[src/rtl/cpu_state_controller.sv]
// Instruction life-cycle sequencer: drives the state bus, issues unit requests,
// folds all trap sources into one TRAP state and counts retired instructions.
module cpu_state_controller #(
  parameter int unsigned TIMEOUT_CYCLES = 1024
) (
  input  logic        clk,
  input  logic        reset,
  input  logic        i_fetch_over,
  input  logic [31:0] i_instruction,
  input  logic        i_mem_done,
  input  logic        i_muldiv_done,
  input  logic        i_bus_error,
  input  logic        i_irq,
  input  logic        i_irq_enable,
  output logic [31:0] state,
  output logic        o_fetch_req,
  output logic        o_mem_req,
  output logic        o_muldiv_start,
  output logic        o_retire,
  output logic        o_trap,
  output logic [31:0] o_trap_cause,
  output logic [63:0] o_instret
);

  typedef enum logic [2:0] {
    S_FETCH   = 3'd0,
    S_EXECUTE = 3'd1,
    S_MULDIV  = 3'd2,
    S_MEMORY  = 3'd3,
    S_WFI     = 3'd5,
    S_TRAP    = 3'd6
  } state_e;

  state_e      state_q, state_d;
  logic [15:0] tmo_q, tmo_d;
  logic [31:0] code_q, code_d;
  logic [31:0] cause_q, cause_d;
  logic [63:0] instret_q, instret_d;
  logic        retire_q, retire_d;
  logic        mem_req_q, mem_req_d;
  logic        md_start_q, md_start_d;
  logic        retire_now;
  logic        tmo_hit;
  logic [31:0] mem_cause;

  // Counter equals the number of completed cycles in the current state.
  assign tmo_hit   = (tmo_q == 16'(TIMEOUT_CYCLES - 1));
  assign mem_cause = (code_q <= 32'd31) ? 32'd5 : 32'd7;

  always_comb begin
    state_d    = state_q;
    code_d     = code_q;
    cause_d    = cause_q;
    instret_d  = instret_q;
    retire_d   = 1'b0;
    mem_req_d  = 1'b0;
    md_start_d = 1'b0;
    retire_now = 1'b0;

    case (state_q)
      S_FETCH: begin
        if (i_fetch_over) begin
          state_d = S_EXECUTE;
        end else if (tmo_hit) begin
          state_d = S_TRAP;
          cause_d = 32'd1;
        end
      end
      S_EXECUTE: begin
        code_d = i_instruction;
        if (i_instruction >= 32'd10 && i_instruction <= 32'd17) begin
          state_d    = S_MULDIV;
          md_start_d = 1'b1;
        end else if (i_instruction >= 32'd27 && i_instruction <= 32'd34) begin
          state_d   = S_MEMORY;
          mem_req_d = 1'b1;
        end else if (i_instruction == 32'd58) begin
          state_d = S_WFI;
        end else if (i_instruction == 32'd255) begin
          state_d = S_TRAP;
          cause_d = 32'd2;
        end else if (i_instruction == 32'd53) begin
          state_d = S_TRAP;
          cause_d = 32'd11;
        end else if (i_instruction == 32'd54) begin
          state_d = S_TRAP;
          cause_d = 32'd3;
        end else begin
          retire_now = 1'b1;
        end
      end
      S_MULDIV: begin
        if (i_muldiv_done) begin
          retire_now = 1'b1;
        end else if (tmo_hit) begin
          state_d = S_TRAP;
          cause_d = 32'd2;
        end
      end
      S_MEMORY: begin
        if (i_bus_error) begin
          state_d = S_TRAP;
          cause_d = mem_cause;
        end else if (i_mem_done) begin
          retire_now = 1'b1;
        end else if (tmo_hit) begin
          state_d = S_TRAP;
          cause_d = mem_cause;
        end
      end
      S_WFI: begin
        if (i_irq) retire_now = 1'b1;
      end
      default: state_d = S_FETCH;
    endcase

    if (retire_now) begin
      retire_d  = 1'b1;
      instret_d = instret_q + 64'd1;
      if (i_irq && i_irq_enable) begin
        state_d = S_TRAP;
        cause_d = 32'h8000_000B;
      end else begin
        state_d = S_FETCH;
      end
    end

    if (state_d != state_q) begin
      tmo_d = '0;
    end else if (state_q == S_FETCH || state_q == S_MULDIV || state_q == S_MEMORY) begin
      tmo_d = tmo_q + 16'd1;
    end else begin
      tmo_d = tmo_q;
    end
  end

  always_ff @(posedge clk) begin
    if (reset) begin
      state_q    <= S_FETCH;
      tmo_q      <= '0;
      code_q     <= '0;
      cause_q    <= '0;
      instret_q  <= '0;
      retire_q   <= 1'b0;
      mem_req_q  <= 1'b0;
      md_start_q <= 1'b0;
    end else begin
      state_q    <= state_d;
      tmo_q      <= tmo_d;
      code_q     <= code_d;
      cause_q    <= cause_d;
      instret_q  <= instret_d;
      retire_q   <= retire_d;
      mem_req_q  <= mem_req_d;
      md_start_q <= md_start_d;
    end
  end

  assign state          = {29'd0, state_q};
  assign o_fetch_req    = (state_q == S_FETCH);
  assign o_trap         = (state_q == S_TRAP);
  assign o_mem_req      = mem_req_q;
  assign o_muldiv_start = md_start_q;
  assign o_retire       = retire_q;
  assign o_trap_cause   = cause_q;
  assign o_instret      = instret_q;

endmodule

[config.mk]
export PLATFORM = asap7
export DESIGN_NAME = cpu_state_controller
export DESIGN_NICKNAME = d
export VERILOG_FILES = /design/src/rtl/cpu_state_controller.sv
export SDC_FILE = /design/constraint.sdc
export NUM_CORES = 1
export LEC_CHECK = 0
export BUFFER_PORTS_ARGS = -buffer_cell BUFx2_ASAP7_75t_R
export CORE_ASPECT_RATIO = 1.4
export CORE_UTILIZATION = 31
export CORNER = BC
export DETAILED_ROUTE_END_ITERATION = 10
export PLACE_DENSITY = 0.63
export SLEW_MARGIN = 20
export SYNTH_ARGS = -nofsm -noshare
export SYNTH_HDL_FRONTEND = slang
export SYNTH_SLANG_ARGS = --single-unit
[constraint.sdc]
# times in ps, capacitances in fF
create_clock -name clk -period 710 [get_ports clk]
set_input_delay 35.5 -clock clk [delete_from_list [all_inputs] [get_ports clk]]
set_output_delay 35.5 -clock clk [all_outputs]
set_load 5 [all_outputs]
# ---- After elaboration in Yosys (flattened, before gate mapping)
# Index checks and enable logic that the tools add are counted.
dict set report totals {
  regBits 150
  inputBits 40
}
dict set report classes {
  n_reduce_logical 9
  n_addsub 2
  mux 45
  order_cmp 5
  n_eq_ne 11
  bitwise 1
}
# op n
set op_table {}
lappend op_table {{32-bit 2-to-1 mux} 15}
lappend op_table {{32-bit one-hot mux with 4 select lines} 1}
lappend op_table {{32-bit by 6-bit equality test with 1-bit output, second input constant} 3}
lappend op_table {{64-bit by 1-bit adder with 64-bit output, second input constant} 1}
lappend op_table {{32-bit by 5-bit less-or-equal comparator with 1-bit output, second input constant} 2}
lappend op_table {{3-bit 2-to-1 mux} 13}
lappend op_table {{32-bit by 8-bit equality test with 1-bit output, second input constant} 1}
lappend op_table {{32-bit by 4-bit >= comparator with 1-bit output, second input constant} 1}
lappend op_table {{32-bit by 5-bit >= comparator with 1-bit output, second input constant} 1}
lappend op_table {{32-bit by 6-bit less-or-equal comparator with 1-bit output, second input constant} 1}
lappend op_table {{16-bit by 1-bit adder with 16-bit output, second input constant} 1}
lappend op_table {{16-bit by 10-bit equality test with 1-bit output, second input constant} 1}
lappend op_table {{3-bit one-hot mux with 5 select lines} 1}
lappend op_table {{1-bit 2-to-1 mux} 13}
lappend op_table {{3-bit by 2-bit equality test with 1-bit output, second input constant} 2}
lappend op_table {{3-bit equality test, second input constant} 2}
lappend op_table {{1-bit one-hot mux with 4 select lines} 1}
lappend op_table {{2-bit OR reduction} 2}
lappend op_table {{3-bit by 1-bit equality test with 1-bit output, second input constant} 1}
lappend op_table {{1-bit logical AND} 3}
lappend op_table {{3-bit logical NOT} 1}
lappend op_table {{3-bit inequality test} 1}
lappend op_table {{3-bit OR reduction} 1}
lappend op_table {{1-bit logical OR} 2}
lappend op_table {{2 further kinds} 2}

# ---- Longest topological paths before layout
# Gate-level depths: netlist of run 1.
dict set report logic_depth {
  ltp_word 11
  ltp_mapped 12
  ltp_nobuf 8
}

# ---- Worst setup path after synthesis of run 1
# No wires, ideal clock.
dict set report synth_path {
  path_kind {flip-flop to flip-flop}
  start {register instret_q[12] (netlist: o_instret[12])}
  end {register instret_q[55] (netlist: o_instret[55])}
  stages_incl_launch_ff 9
  t_arrival_ps 283.6
  path_buffers 0
  setup_slack_ps 411.2
  synth_period_minus_slack_ps 298.8
  path_cell_list {DFFHQNx1 > OR4x1 > OR3x2 > OR5x1 > OR3x1 > OR3x1 > OR5x2 > OAI21x1 > AND3x2}
}
dict set report synth_via {
  elab_chain_cells 1
}
# item line
set synth_rtl {}
lappend synth_rtl {{start, declared} 38} ;# logic [63:0] instret_q, instret_d;
lappend synth_rtl {{start signal, assigned} 152} ;# instret_q <= instret_d;
lappend synth_rtl {{64-bit by 1-bit adder with 64-bit output} 119} ;# instret_d = instret_q + 64'd1;
# No other way between the ends.
# A chain may end at the register's enable or synchronous reset.

# ---- Worst setup path in the final report of run 1
dict set report layout_path {
  start {register state_q[1]}
  end {register instret_q[55] (netlist: o_instret[55])}
}
dict set report layout_via {
  elab_chain_cells 2
  word_cells_on_any_way 5
  classes_between {eq/ne (4); mux (1)}
}
# item line
set layout_rtl {}
lappend layout_rtl {{start, declared} 34} ;# state_e state_q, state_d;
lappend layout_rtl {{start signal, assigned} 148} ;# state_q <= state_d;
lappend layout_rtl {{3-bit equality test, or another cell as far along} 60} ;# case (state_q)
lappend layout_rtl {{1-bit one-hot mux with 4 select lines (*)} 60}
# Every way passes the cells marked *; elsewhere a longest branch is shown, timed or not.

==> tab_implementation.tex, run 1 <==
\begin{tabular}{lr}
\hline
Metric & Value \\
\hline
\multicolumn{2}{l}{\textbf{Outcome}} \\
\quad Result of the run & completed \\
\multicolumn{2}{l}{\textbf{Timing}} \\
\quad Minimum clock period & 417 ps \\
\quad Transition time of the tightest slew-check pin & 234 ps \\
\quad Worst Hold Margin & 7.87 ps \\
\quad TNS Setup & 0 ps \\
\quad Maximum operating frequency & 2400 MHz \\
\quad Total of endpoints with negative setup slack in the final report & 0 \\
\quad Number of failing hold endpoints at the final stage & 0 \\
\quad Slew Limit Fails & 0 \\
\quad Setup skew after layout & 4.86 ps \\
\quad Final period utilization & 58.7\% \\
\quad Slew margin rel. & 26.8\% \\
\quad RSZ-0062 raised after global routing & no \\
\multicolumn{2}{l}{\textbf{Yosys}} \\
\quad Top post-synthesis cells by area & DFFHQNx1\_ASAP7\_75t\_R (40\%), XNOR2x2\_ASAP7\_75t\_R (6.5\%), OR4x1\_ASAP7\_75t\_R (5.7\%) \\
\quad Top cell type's share of synthesized area & 40.1\% \\
\quad Netlist area before placement & 106 um\^{}2 \\
\quad Post-synthesis register bit count & 145 \\
\quad Post-Syn Instances & 832 \\
\quad Async set-reset flop share out of synthesis & 0\% \\
\quad Post-synthesis area per instance & 0.127 um\^{}2 \\
\quad Synthesis warning total & 1 \\
\quad Share of the yosys chip area belonging to registers & 40.1\% \\
\quad Yosys top cell by area & DFFHQNx1\_ASAP7\_75t\_R \\
\quad Dominant register cell in the synthesized netlist & DFFHQNx1\_ASAP7\_75t\_R \\
\quad Distinct cell type count of the synthesized netlist & 33 \\
\multicolumn{2}{l}{\textbf{Setup path}} \\
\quad Worst-case register-to-register setup slack & 293 ps \\
\quad Launching element type of the critical path & flip-flop \\
\quad Required time at the worst-slack endpoint & 758 ps \\
\quad Number of cells traversed by the worst register-to-register path & 8 \\
\quad Reg-to-reg critical path startpoint & state\_q[1]\$\_SDFF\_PP0\_ \\
\quad Maximum fanout along the worst path & 60 \\
\quad Stage delay of the slowest cell on the critical path & 77 ps \\
\quad Cell-by-cell trace of the critical path & INVx2, OR3x1, BUFx3, OR5x1, AO21x1, OR5x2, OAI21x1, AND3x2 \\
\quad Critical path data arrival time & 465 ps \\
\quad Capturing element type of the critical path & flip-flop \\
\quad Startpoint-to-endpoint class of the critical path & reg -> reg \\
\quad Crit Reg-Reg Endpoint & o\_instret[55]\$\_SDFFE\_PP0P\_ \\
\quad Standard cell with the maximum stage delay on the critical path & AO21x1\_ASAP7\_75t\_R \\
\multicolumn{2}{l}{\textbf{Final layout}} \\
\quad Share of final-layout standard cells stronger than drive strength 1 & 38.3\% \\
\quad Net total in the final layout & 1023 \\
\quad Number of diodes added for antenna fixing & 0 \\
\quad Layout filler cell count & 1609 \\
\quad Most common cell after layout, fill and taps aside & BUFx2\_ASAP7\_75t\_R \\
\quad Area growth from synthesis to layout & 20.4\% \\
\quad Commonest non-fill, non-tap cells in the layout & BUFx2\_ASAP7\_75t\_R (171), DFFHQNx1\_ASAP7\_75t\_R (145), INVx1\_ASAP7\_75t\_R (115), OR4x1\_ASAP7\_75t\_R (59), OR3x1\_ASAP7\_75t\_R (52) \\
\quad Number of standard cells in the final layout excluding fillers & 1156 \\
\multicolumn{2}{l}{\textbf{Floorplan}} \\
\quad Die boundary height & 23.8 um \\
\quad DIE AREA & 419 um\^{}2 \\
\quad Number of standard-cell rows in the floorplan & 80 \\
\quad Die Wd & 17.6 um \\
\quad Initial core utilization & 31.4\% \\
\quad Count of boundary I/O pins & 173 \\
\quad Core Area & 336 um\^{}2 \\
\multicolumn{2}{l}{\textbf{GRT}} \\
\quad Global-route congestion overflow total & 0 \\
\quad Number of global-route vias before repair & 7150 \\
\quad Global Route Usage Sum & 6.97\% \\
\quad First-pass GRT wire length & 3680 um \\
\quad Largest net degree at the start of global routing & 96 \\
\multicolumn{2}{l}{\textbf{Routing}} \\
\quad Amount of wire on M4 after detailed routing & 221 um \\
\quad Vias per std cell & 6.73 \\
\quad Number of nets still failing antenna checks after routing & 0 \\
\quad Number of DRC markers after the initial detailed-route iteration & 118 \\
\quad M2 Wirelength & 894 um \\
\quad Routed length on M3 & 1180 um \\
\quad Total routed wirelength & 2410 um \\
\quad Routed wire length per instance & 2.08 um \\
\quad Number of design rule violations left after detail routing & 0 \\
\quad Count of TritonRoute iterations in the first routing pass & 3 \\
\quad Vias & 7785 \\
\multicolumn{2}{l}{\textbf{Min path}} \\
\quad Depth of the worst hold-timing path & 3 \\
\quad Min-delay worst type & in -> reg \\
\quad Hold path endpoint & code\_q[11]\$\_SDFFE\_PP0P\_ \\
\quad Beginning of the worst hold path & i\_instruction[11] \\
\multicolumn{2}{l}{\textbf{Clock tree}} \\
\quad Latest clock arrival within the worst-skew pair & 60 ps \\
\quad Bufs on Longest Clock Path & 2 \\
\quad Number of buffers created by CTS & 17 \\
\quad Clock transition at the registers of the reported paths & 12 ps \\
\quad TritonCTS clock tree & done \\
\quad Sink count of the clock tree & 145 \\
\quad Root Driver & BUFx8\_ASAP7\_75t\_R \\
\quad Maximum level of the CTS H-tree & 4 \\
\multicolumn{2}{l}{\textbf{Pwr}} \\
\quad P per Cell Area & 8310 nW/um\^{}2 \\
\quad Worst IR drop on VDD & 2800 uV \\
\quad Leakage power & 80.4 nW \\
\multicolumn{2}{l}{\textbf{Placement}} \\
\quad Total instance count after detailed placement & 1094 \\
\quad HPWL reported at the end of detailed placement & 1800 um \\
\quad IO buf count & 143 \\
\quad Gp weighted congestion & 0.538 \\
\multicolumn{2}{l}{\textbf{Flow run}} \\
\quad Max-cap viol count & 0 \\
\hline
\end{tabular}
[routing by layer]
layer | part of all wire, % | global-route usage (%) | vias up
M6 | 0 | 0 | 0
M4 | 9.2 | 2.79 | 110
M2 | 37 | 14.6 | 4128
M5 | 4.8 | 2.85 | 0
M1 | - | - | 3085
M7 | 0 | 0 | -
M3 | 49 | 13.9 | 462
[registers in the layout (all words and copies together) (netlist names)]
| signal | flops |
|---|---|
| o_retire | 1 |
| code_q | 27 |
| state_q | 3 |
| o_muldiv_start | 1 |
| o_trap_cause | 32 |
| tmo_q | 16 |
| o_instret | 64 |
| o_mem_req | 1 |
[cell type report]
| type | instances | area [um^2] | area share (%) |
|---|---|---|---|
| Multi-Input combinational cell | 497 | 52.8 | 41.5 |
| Sequential cell | 145 | 42.3 | 33.3 |
| Timing Repair Buffer | 174 | 13.2 | 10.4 |
| Clock buffer | 20 | 6.30 | 4.96 |
| Inverter | 119 | 5.26 | 4.14 |
| Tap cell | 160 | 4.67 | 3.67 |
| Clock inverter | 12 | 1.36 | 1.07 |
| Tie cell | 29 | 1.27 | 0.998 |
[worst max-delay path: cells and delay by family (launching register included)]
family / cells / cell delay [ps]
buf+inv: 2 / 59
flops: 1 / 61
simple gates: 4 / 177
compound gates: 2 / 89
[kinds of logic after synthesis]
logic type / share of synthesized area [%]
AO/OA/AOI/OAI: 9.70
XOR/XNOR: 8.70
buffers and inverters: 9.92
flip-flops: 40.1
other: 0.0414
AND/OR/NAND/NOR: 31.6
[per-stage QoR]
stage	utilization, %	power [mW]	worst slack (ps)	cell area (um^2)
after detailed placement	34.8	0.633	294	117
after global placement	34.8	0.633	302	117
after global routing	37.8	1.08	277	127
after CTS	37.6	1.06	292	126
final	37.8	1.06	293	127
after floorplan	-	0.610	411	107
[how the worst max path moves through the flow]
| stage | startpoint | endpoint | slack (ps) | cells after the start |
|---|---|---|---|---|
| finish | state_q[1]$_SDFF_PP0_ | o_instret[55]$_SDFFE_PP0P_ | 293 | 8 |
| global route | state_q[1]$_SDFF_PP0_ | o_instret[55]$_SDFFE_PP0P_ | 277 | 8 |
| floorplan | o_instret[12]$_SDFFE_PP0P_ | o_instret[55]$_SDFFE_PP0P_ | 411 | 8 |
| CTS | state_q[1]$_SDFF_PP0_ | o_instret[55]$_SDFFE_PP0P_ | 292 | 8 |
| global placement | state_q[1]$_SDFF_PP0_ | o_instret[55]$_SDFFE_PP0P_ | 302 | 8 |
| detailed placement | state_q[1]$_SDFF_PP0_ | o_instret[55]$_SDFFE_PP0P_ | 294 | 8 |
[power breakdown]
part	switching, mW	total [mW]	internal (mW)	leakage (nW)
clock	0.159	0.426	0.267	7.25
combinational	0.137	0.245	0.108	49.3
sequential	0.0239	0.386	0.362	23.9
total	0.319	1.06	0.737	80.4
[synth_stat cells, types with 2 or more instances]
| library cell | count |
|---|---|
| XOR2x2_ASAP7_75t_R | 11 |
| INVx1_ASAP7_75t_R | 116 |
| BUFx2_ASAP7_75t_R | 62 |
| OA211x2_ASAP7_75t_R | 37 |
| OAI21x1_ASAP7_75t_R | 21 |
| OR3x1_ASAP7_75t_R | 52 |
| AND4x1_ASAP7_75t_R | 19 |
| OR3x2_ASAP7_75t_R | 2 |
| NOR2x1_ASAP7_75t_R | 38 |
| AND3x1_ASAP7_75t_R | 25 |
| OR4x1_ASAP7_75t_R | 59 |
| NAND2x1_ASAP7_75t_R | 44 |
| XNOR2x2_ASAP7_75t_R | 43 |
| AOI21x1_ASAP7_75t_R | 6 |
| OA21x2_ASAP7_75t_R | 7 |
| XNOR2x1_ASAP7_75t_R | 3 |
| AND3x2_ASAP7_75t_R | 2 |
| DFFHQNx1_ASAP7_75t_R | 145 |
| BUFx3_ASAP7_75t_R | 8 |
| AOI211x1_ASAP7_75t_R | 2 |
| AND2x2_ASAP7_75t_R | 51 |
| AND5x1_ASAP7_75t_R | 15 |
| OR5x1_ASAP7_75t_R | 26 |
| OR2x2_ASAP7_75t_R | 14 |
| AO21x1_ASAP7_75t_R | 14 |
| INVx2_ASAP7_75t_R | 3 |
[repair_timing]
| action | 4_1_cts | 5_1_grt |
|---|---|---|
| resized for setup | 0 | 0 |
| hold buffers | 28 | 0 |
| setup buffers | 0 | 0 |
| hold endpoints to repair | 28 | 0 |
No activity file was read; power rests on OpenSTA's default activity.
==> inputs of run 2 (changes only) <==
--- a/config.mk
+++ b/config.mk
@@ -10,7 +10,7 @@
 export CORE_UTILIZATION = 31
 export CORNER = BC
 export DETAILED_ROUTE_END_ITERATION = 10
-export PLACE_DENSITY = 0.63
+export PLACE_DENSITY = 0.65
 export SLEW_MARGIN = 20
 export SYNTH_ARGS = -nofsm -noshare
 export SYNTH_HDL_FRONTEND = slang
==> constraint.sdc (replaced) <==
# times in ps, capacitances in fF
create_clock -name clk -period 375 [get_ports clk]
set_input_delay 18.75 -clock clk [delete_from_list [all_inputs] [get_ports clk]]
set_output_delay 18.75 -clock clk [all_outputs]
set_load 5 [all_outputs]
==> run 2 against run 1 <==
Flip-flop and latch count stayed put. Final area is 3.4% higher. Non-clock buffer count is 46 higher. Largest cell class unchanged. Highest routed layer is now M6.
==> tab_implementation.tex, run 2 (same netlist as run 1, synthesis figures left out) <==
\begin{tabular}{lr}
\hline
Metric & Value \\
\hline
\multicolumn{2}{l}{\textbf{Clock tree}} \\
\quad Number of gates given a new drive strength after cts & 0 (unchanged) \\
\quad Maximum level of the CTS H-tree & 4 (unchanged) \\
\quad Count of hold-fix buffers inserted at cts & 69 (was 28) \\
\quad Latest clock arrival within the worst-skew pair & 63 ps (was 60 ps) \\
\quad Sink count of the clock tree & 145 (unchanged) \\
\quad TritonCTS clock tree & done (unchanged) \\
\quad Bufs on Longest Clock Path & 2 (unchanged) \\
\quad Number of buffers created by CTS & 17 (unchanged) \\
\quad Number of setup buffers added after CTS & 0 (unchanged) \\
\quad Clock transition at the registers of the reported paths & 12 ps (about the same) \\
\quad Root Driver & BUFx8\_ASAP7\_75t\_R (unchanged) \\
\multicolumn{2}{l}{\textbf{Placement}} \\
\quad HPWL reported at the end of detailed placement & 1830 um (was 1800 um) \\
\quad Gp weighted congestion & 0.559 (was 0.538) \\
\quad IO buf count & 143 (unchanged) \\
\quad Post-DP Area & 117 um\^{}2 (about the same) \\
\multicolumn{2}{l}{\textbf{Routing}} \\
\quad Number of DRC markers after the initial detailed-route iteration & 181 (was 118) \\
\quad Amount of wire on M4 after detailed routing & 228 um (was 221 um) \\
\quad Vias & 7977 (was 7785) \\
\quad Number of nets still failing antenna checks after routing & 0 (unchanged) \\
\quad Routed length on M3 & 1240 um (was 1180 um) \\
\quad M2 Wirelength & 881 um (was 894 um) \\
\quad Number of design rule violations left after detail routing & 0 (unchanged) \\
\quad Routed wire length per instance & 2.04 um (was 2.08 um) \\
\quad Count of TritonRoute iterations in the first routing pass & 4 (was 3) \\
\quad Vias per std cell & 6.64 (was 6.73) \\
\quad Total routed wirelength & 2460 um (was 2410 um) \\
\multicolumn{2}{l}{\textbf{Floorplan}} \\
\quad Die boundary height & 23.8 um (unchanged) \\
\quad Core Area & 336 um\^{}2 (unchanged) \\
\quad Number of standard-cell rows in the floorplan & 80 (unchanged) \\
\quad DIE AREA & 419 um\^{}2 (unchanged) \\
\quad Die Wd & 17.6 um (unchanged) \\
\quad Count of boundary I/O pins & 173 (unchanged) \\
\quad Initial core utilization & 31.4\% (unchanged) \\
\multicolumn{2}{l}{\textbf{Final layout}} \\
\quad Commonest non-fill, non-tap cells in the layout & BUFx2\_ASAP7\_75t\_R (212), DFFHQNx1\_ASAP7\_75t\_R (145), INVx1\_ASAP7\_75t\_R (115), OR4x1\_ASAP7\_75t\_R (59), OR3x1\_ASAP7\_75t\_R (52) (was BUFx2\_ASAP7\_75t\_R (171), DFFHQNx1\_ASAP7\_75t\_R (145), INVx1\_ASAP7\_75t\_R (115), OR4x1\_ASAP7\_75t\_R (59), OR3x1\_ASAP7\_75t\_R (52)) \\
\quad Flip-flop count of the largest register after layout & 64 (unchanged) \\
\quad Area growth from synthesis to layout & 24.5\% (was 20.4\%) \\
\quad Most common cell after layout, fill and taps aside & BUFx2\_ASAP7\_75t\_R (unchanged) \\
\quad Post-layout utilization of the core & 39.1\% (was 37.8\%) \\
\quad Share of final-layout standard cells stronger than drive strength 1 & 41.0\% (was 38.3\%) \\
\quad Net total in the final layout & 1069 (was 1023) \\
\quad Final non-filler cell area & 131 um\^{}2 (was 127 um\^{}2) \\
\quad Number of diodes added for antenna fixing & 0 (unchanged) \\
\multicolumn{2}{l}{\textbf{GRT}} \\
\quad Global-route congestion overflow total & 0 (unchanged) \\
\quad Number of global-route vias before repair & 7567 (was 7150) \\
\quad First-pass GRT wire length & 3780 um (was 3680 um) \\
\quad Largest net degree at the start of global routing & 59 (was 96) \\
\quad Global Route Usage Sum & 7.13\% (was 6.97\%) \\
\multicolumn{2}{l}{\textbf{Pwr}} \\
\quad Final Total Pwr & 2.03 mW (was 1.06 mW) \\
\quad P per Cell Area & 15500 nW/um\^{}2 (was 8310 nW/um\^{}2) \\
\quad Worst IR drop on VDD & 5260 uV (was 2800 uV) \\
\quad Leakage power & 82.7 nW (was 80.4 nW) \\
\multicolumn{2}{l}{\textbf{Timing}} \\
\quad Total of endpoints with negative setup slack in the final report & 0 (unchanged) \\
\quad Slew margin rel. & 49.4\% (was 26.8\%) \\
\quad Slew Limit Fails & 0 (unchanged) \\
\quad Transition time of the tightest slew-check pin & 162 ps (was 234 ps) \\
\quad Number of failing hold endpoints at the final stage & 0 (unchanged) \\
\quad Final period utilization & 87.0\% (was 58.7\%) \\
\quad Minimum clock period & 326 ps (was 417 ps) \\
\quad TNS Setup & 0 ps (unchanged) \\
\quad RSZ-0062 raised after global routing & no (unchanged) \\
\quad Maximum operating frequency & 3060 MHz (was 2400 MHz) \\
\quad Setup skew after layout & 8.08 ps (was 4.86 ps) \\
\multicolumn{2}{l}{\textbf{Setup path}} \\
\quad Stage delay of the slowest cell on the critical path & 60 ps (was 77 ps) \\
\quad Capturing element type of the critical path & flip-flop (unchanged) \\
\quad Maximum fanout along the worst path & 58 (was 60) \\
\quad Cell-by-cell trace of the critical path & INVx2, OR3x1, BUFx3, AO21x1, OA211x2, AND2x2, OR3x1, BUFx3, NOR2x1 (was INVx2, OR3x1, BUFx3, OR5x1, AO21x1, OR5x2, OAI21x1, AND3x2) \\
\quad Launching element type of the critical path & flip-flop (unchanged) \\
\quad Required time at the worst-slack endpoint & 422 ps (was 758 ps) \\
\quad Startpoint-to-endpoint class of the critical path & reg -> reg (unchanged) \\
\quad Standard cell with the maximum stage delay on the critical path & DFFHQNx1\_ASAP7\_75t\_R (was AO21x1\_ASAP7\_75t\_R) \\
\quad Family of cells with the greatest summed delay on the critical path & buffers and inverters (was simple AND/OR/NAND/NOR gates) \\
\quad WP buf/inv & 3 (was 2) \\
\quad Critical path data arrival time & 373 ps (was 465 ps) \\
\multicolumn{2}{l}{\textbf{Outcome}} \\
\quad Result of the run & completed (unchanged) \\
\multicolumn{2}{l}{\textbf{Flow run}} \\
\quad Max-cap viol count & 0 (unchanged) \\
\multicolumn{2}{l}{\textbf{Min path}} \\
\quad Min-delay worst type & in -> reg (unchanged) \\
\hline
\end{tabular}
## run 2: cell count changes in the layout (fill, tap and decap cells not counted), sizes merged
cell,previous run,this run
CKINVDC,1,7
INV,130,125
BUF,194,239
## run 2: final cells by class
class,instances,area [um^2]
well taps,160,4.67
clock inverters,13,2.99
inverters,119,5.26
repair buffers,220,16.2
tie cells,29,1.27
fillers,1645,205
multi-input cells,497,52.8
clock buffers,19,5.98
flip-flops and latches,145,42.3
## run 2: worst min-delay path, cell delays in order
cell and delay, ps:
BUFx2_ASAP7_75t_R 10, NAND2x1_ASAP7_75t_R 8, AO21x1_ASAP7_75t_R 21, AND3x1_ASAP7_75t_R 15
## run 2: stage by stage
| stage | setup WS [ps] | hold WS, ps | cells |
|---|---|---|---|
| global placement | 57.4 | 37.2 | 1101 |
| floorplan | 76.2 | 29.8 | 860 |
| global route | 37.6 | 0.679 | 1202 |
| finish | 48.7 | 0.170 | 1202 |
| CTS | 49.2 | 0.0122 | 1202 |
| detailed placement | 53.6 | 36.9 | 1101 |
## run 2: final timing paths
check,startpoint,end,cells after the start,slack (ps)
setup reg to reg,state_q[1]$_SDFF_PP0_,o_trap_cause[28]$_SDFF_PP0_,9,49
hold / removal,i_irq_enable,o_trap_cause[2]$_SDFF_PP0_,4,0.2
setup / recovery,state_q[1]$_SDFF_PP0_,o_trap_cause[28]$_SDFF_PP0_,9,49
hold reg to reg,o_trap_cause[20]$_SDFF_PP0_,o_trap_cause[20]$_SDFF_PP0_,1,37
## run 2: power breakdown
part | switching (mW) | leakage, nW | internal (mW)
Combinational | 0.266 | 51.5 | 0.218
Clock | 0.325 | 7.37 | 0.494
Sequential | 0.0431 | 23.9 | 0.684
Total | 0.634 | 82.7 | 1.40
## run 2: routing by layer
layer  part of all wire (%)  vias to the layer above  global-route usage (%)
M4                      9.3                      108                    2.72
M2                       36                     4245                    14.6
M7                        0                        -                       0
M1                        -                     3175                       -
M5                      4.2                        2                    2.62
M3                       51                      447                    14.8
M6                    0.041                        0                       0
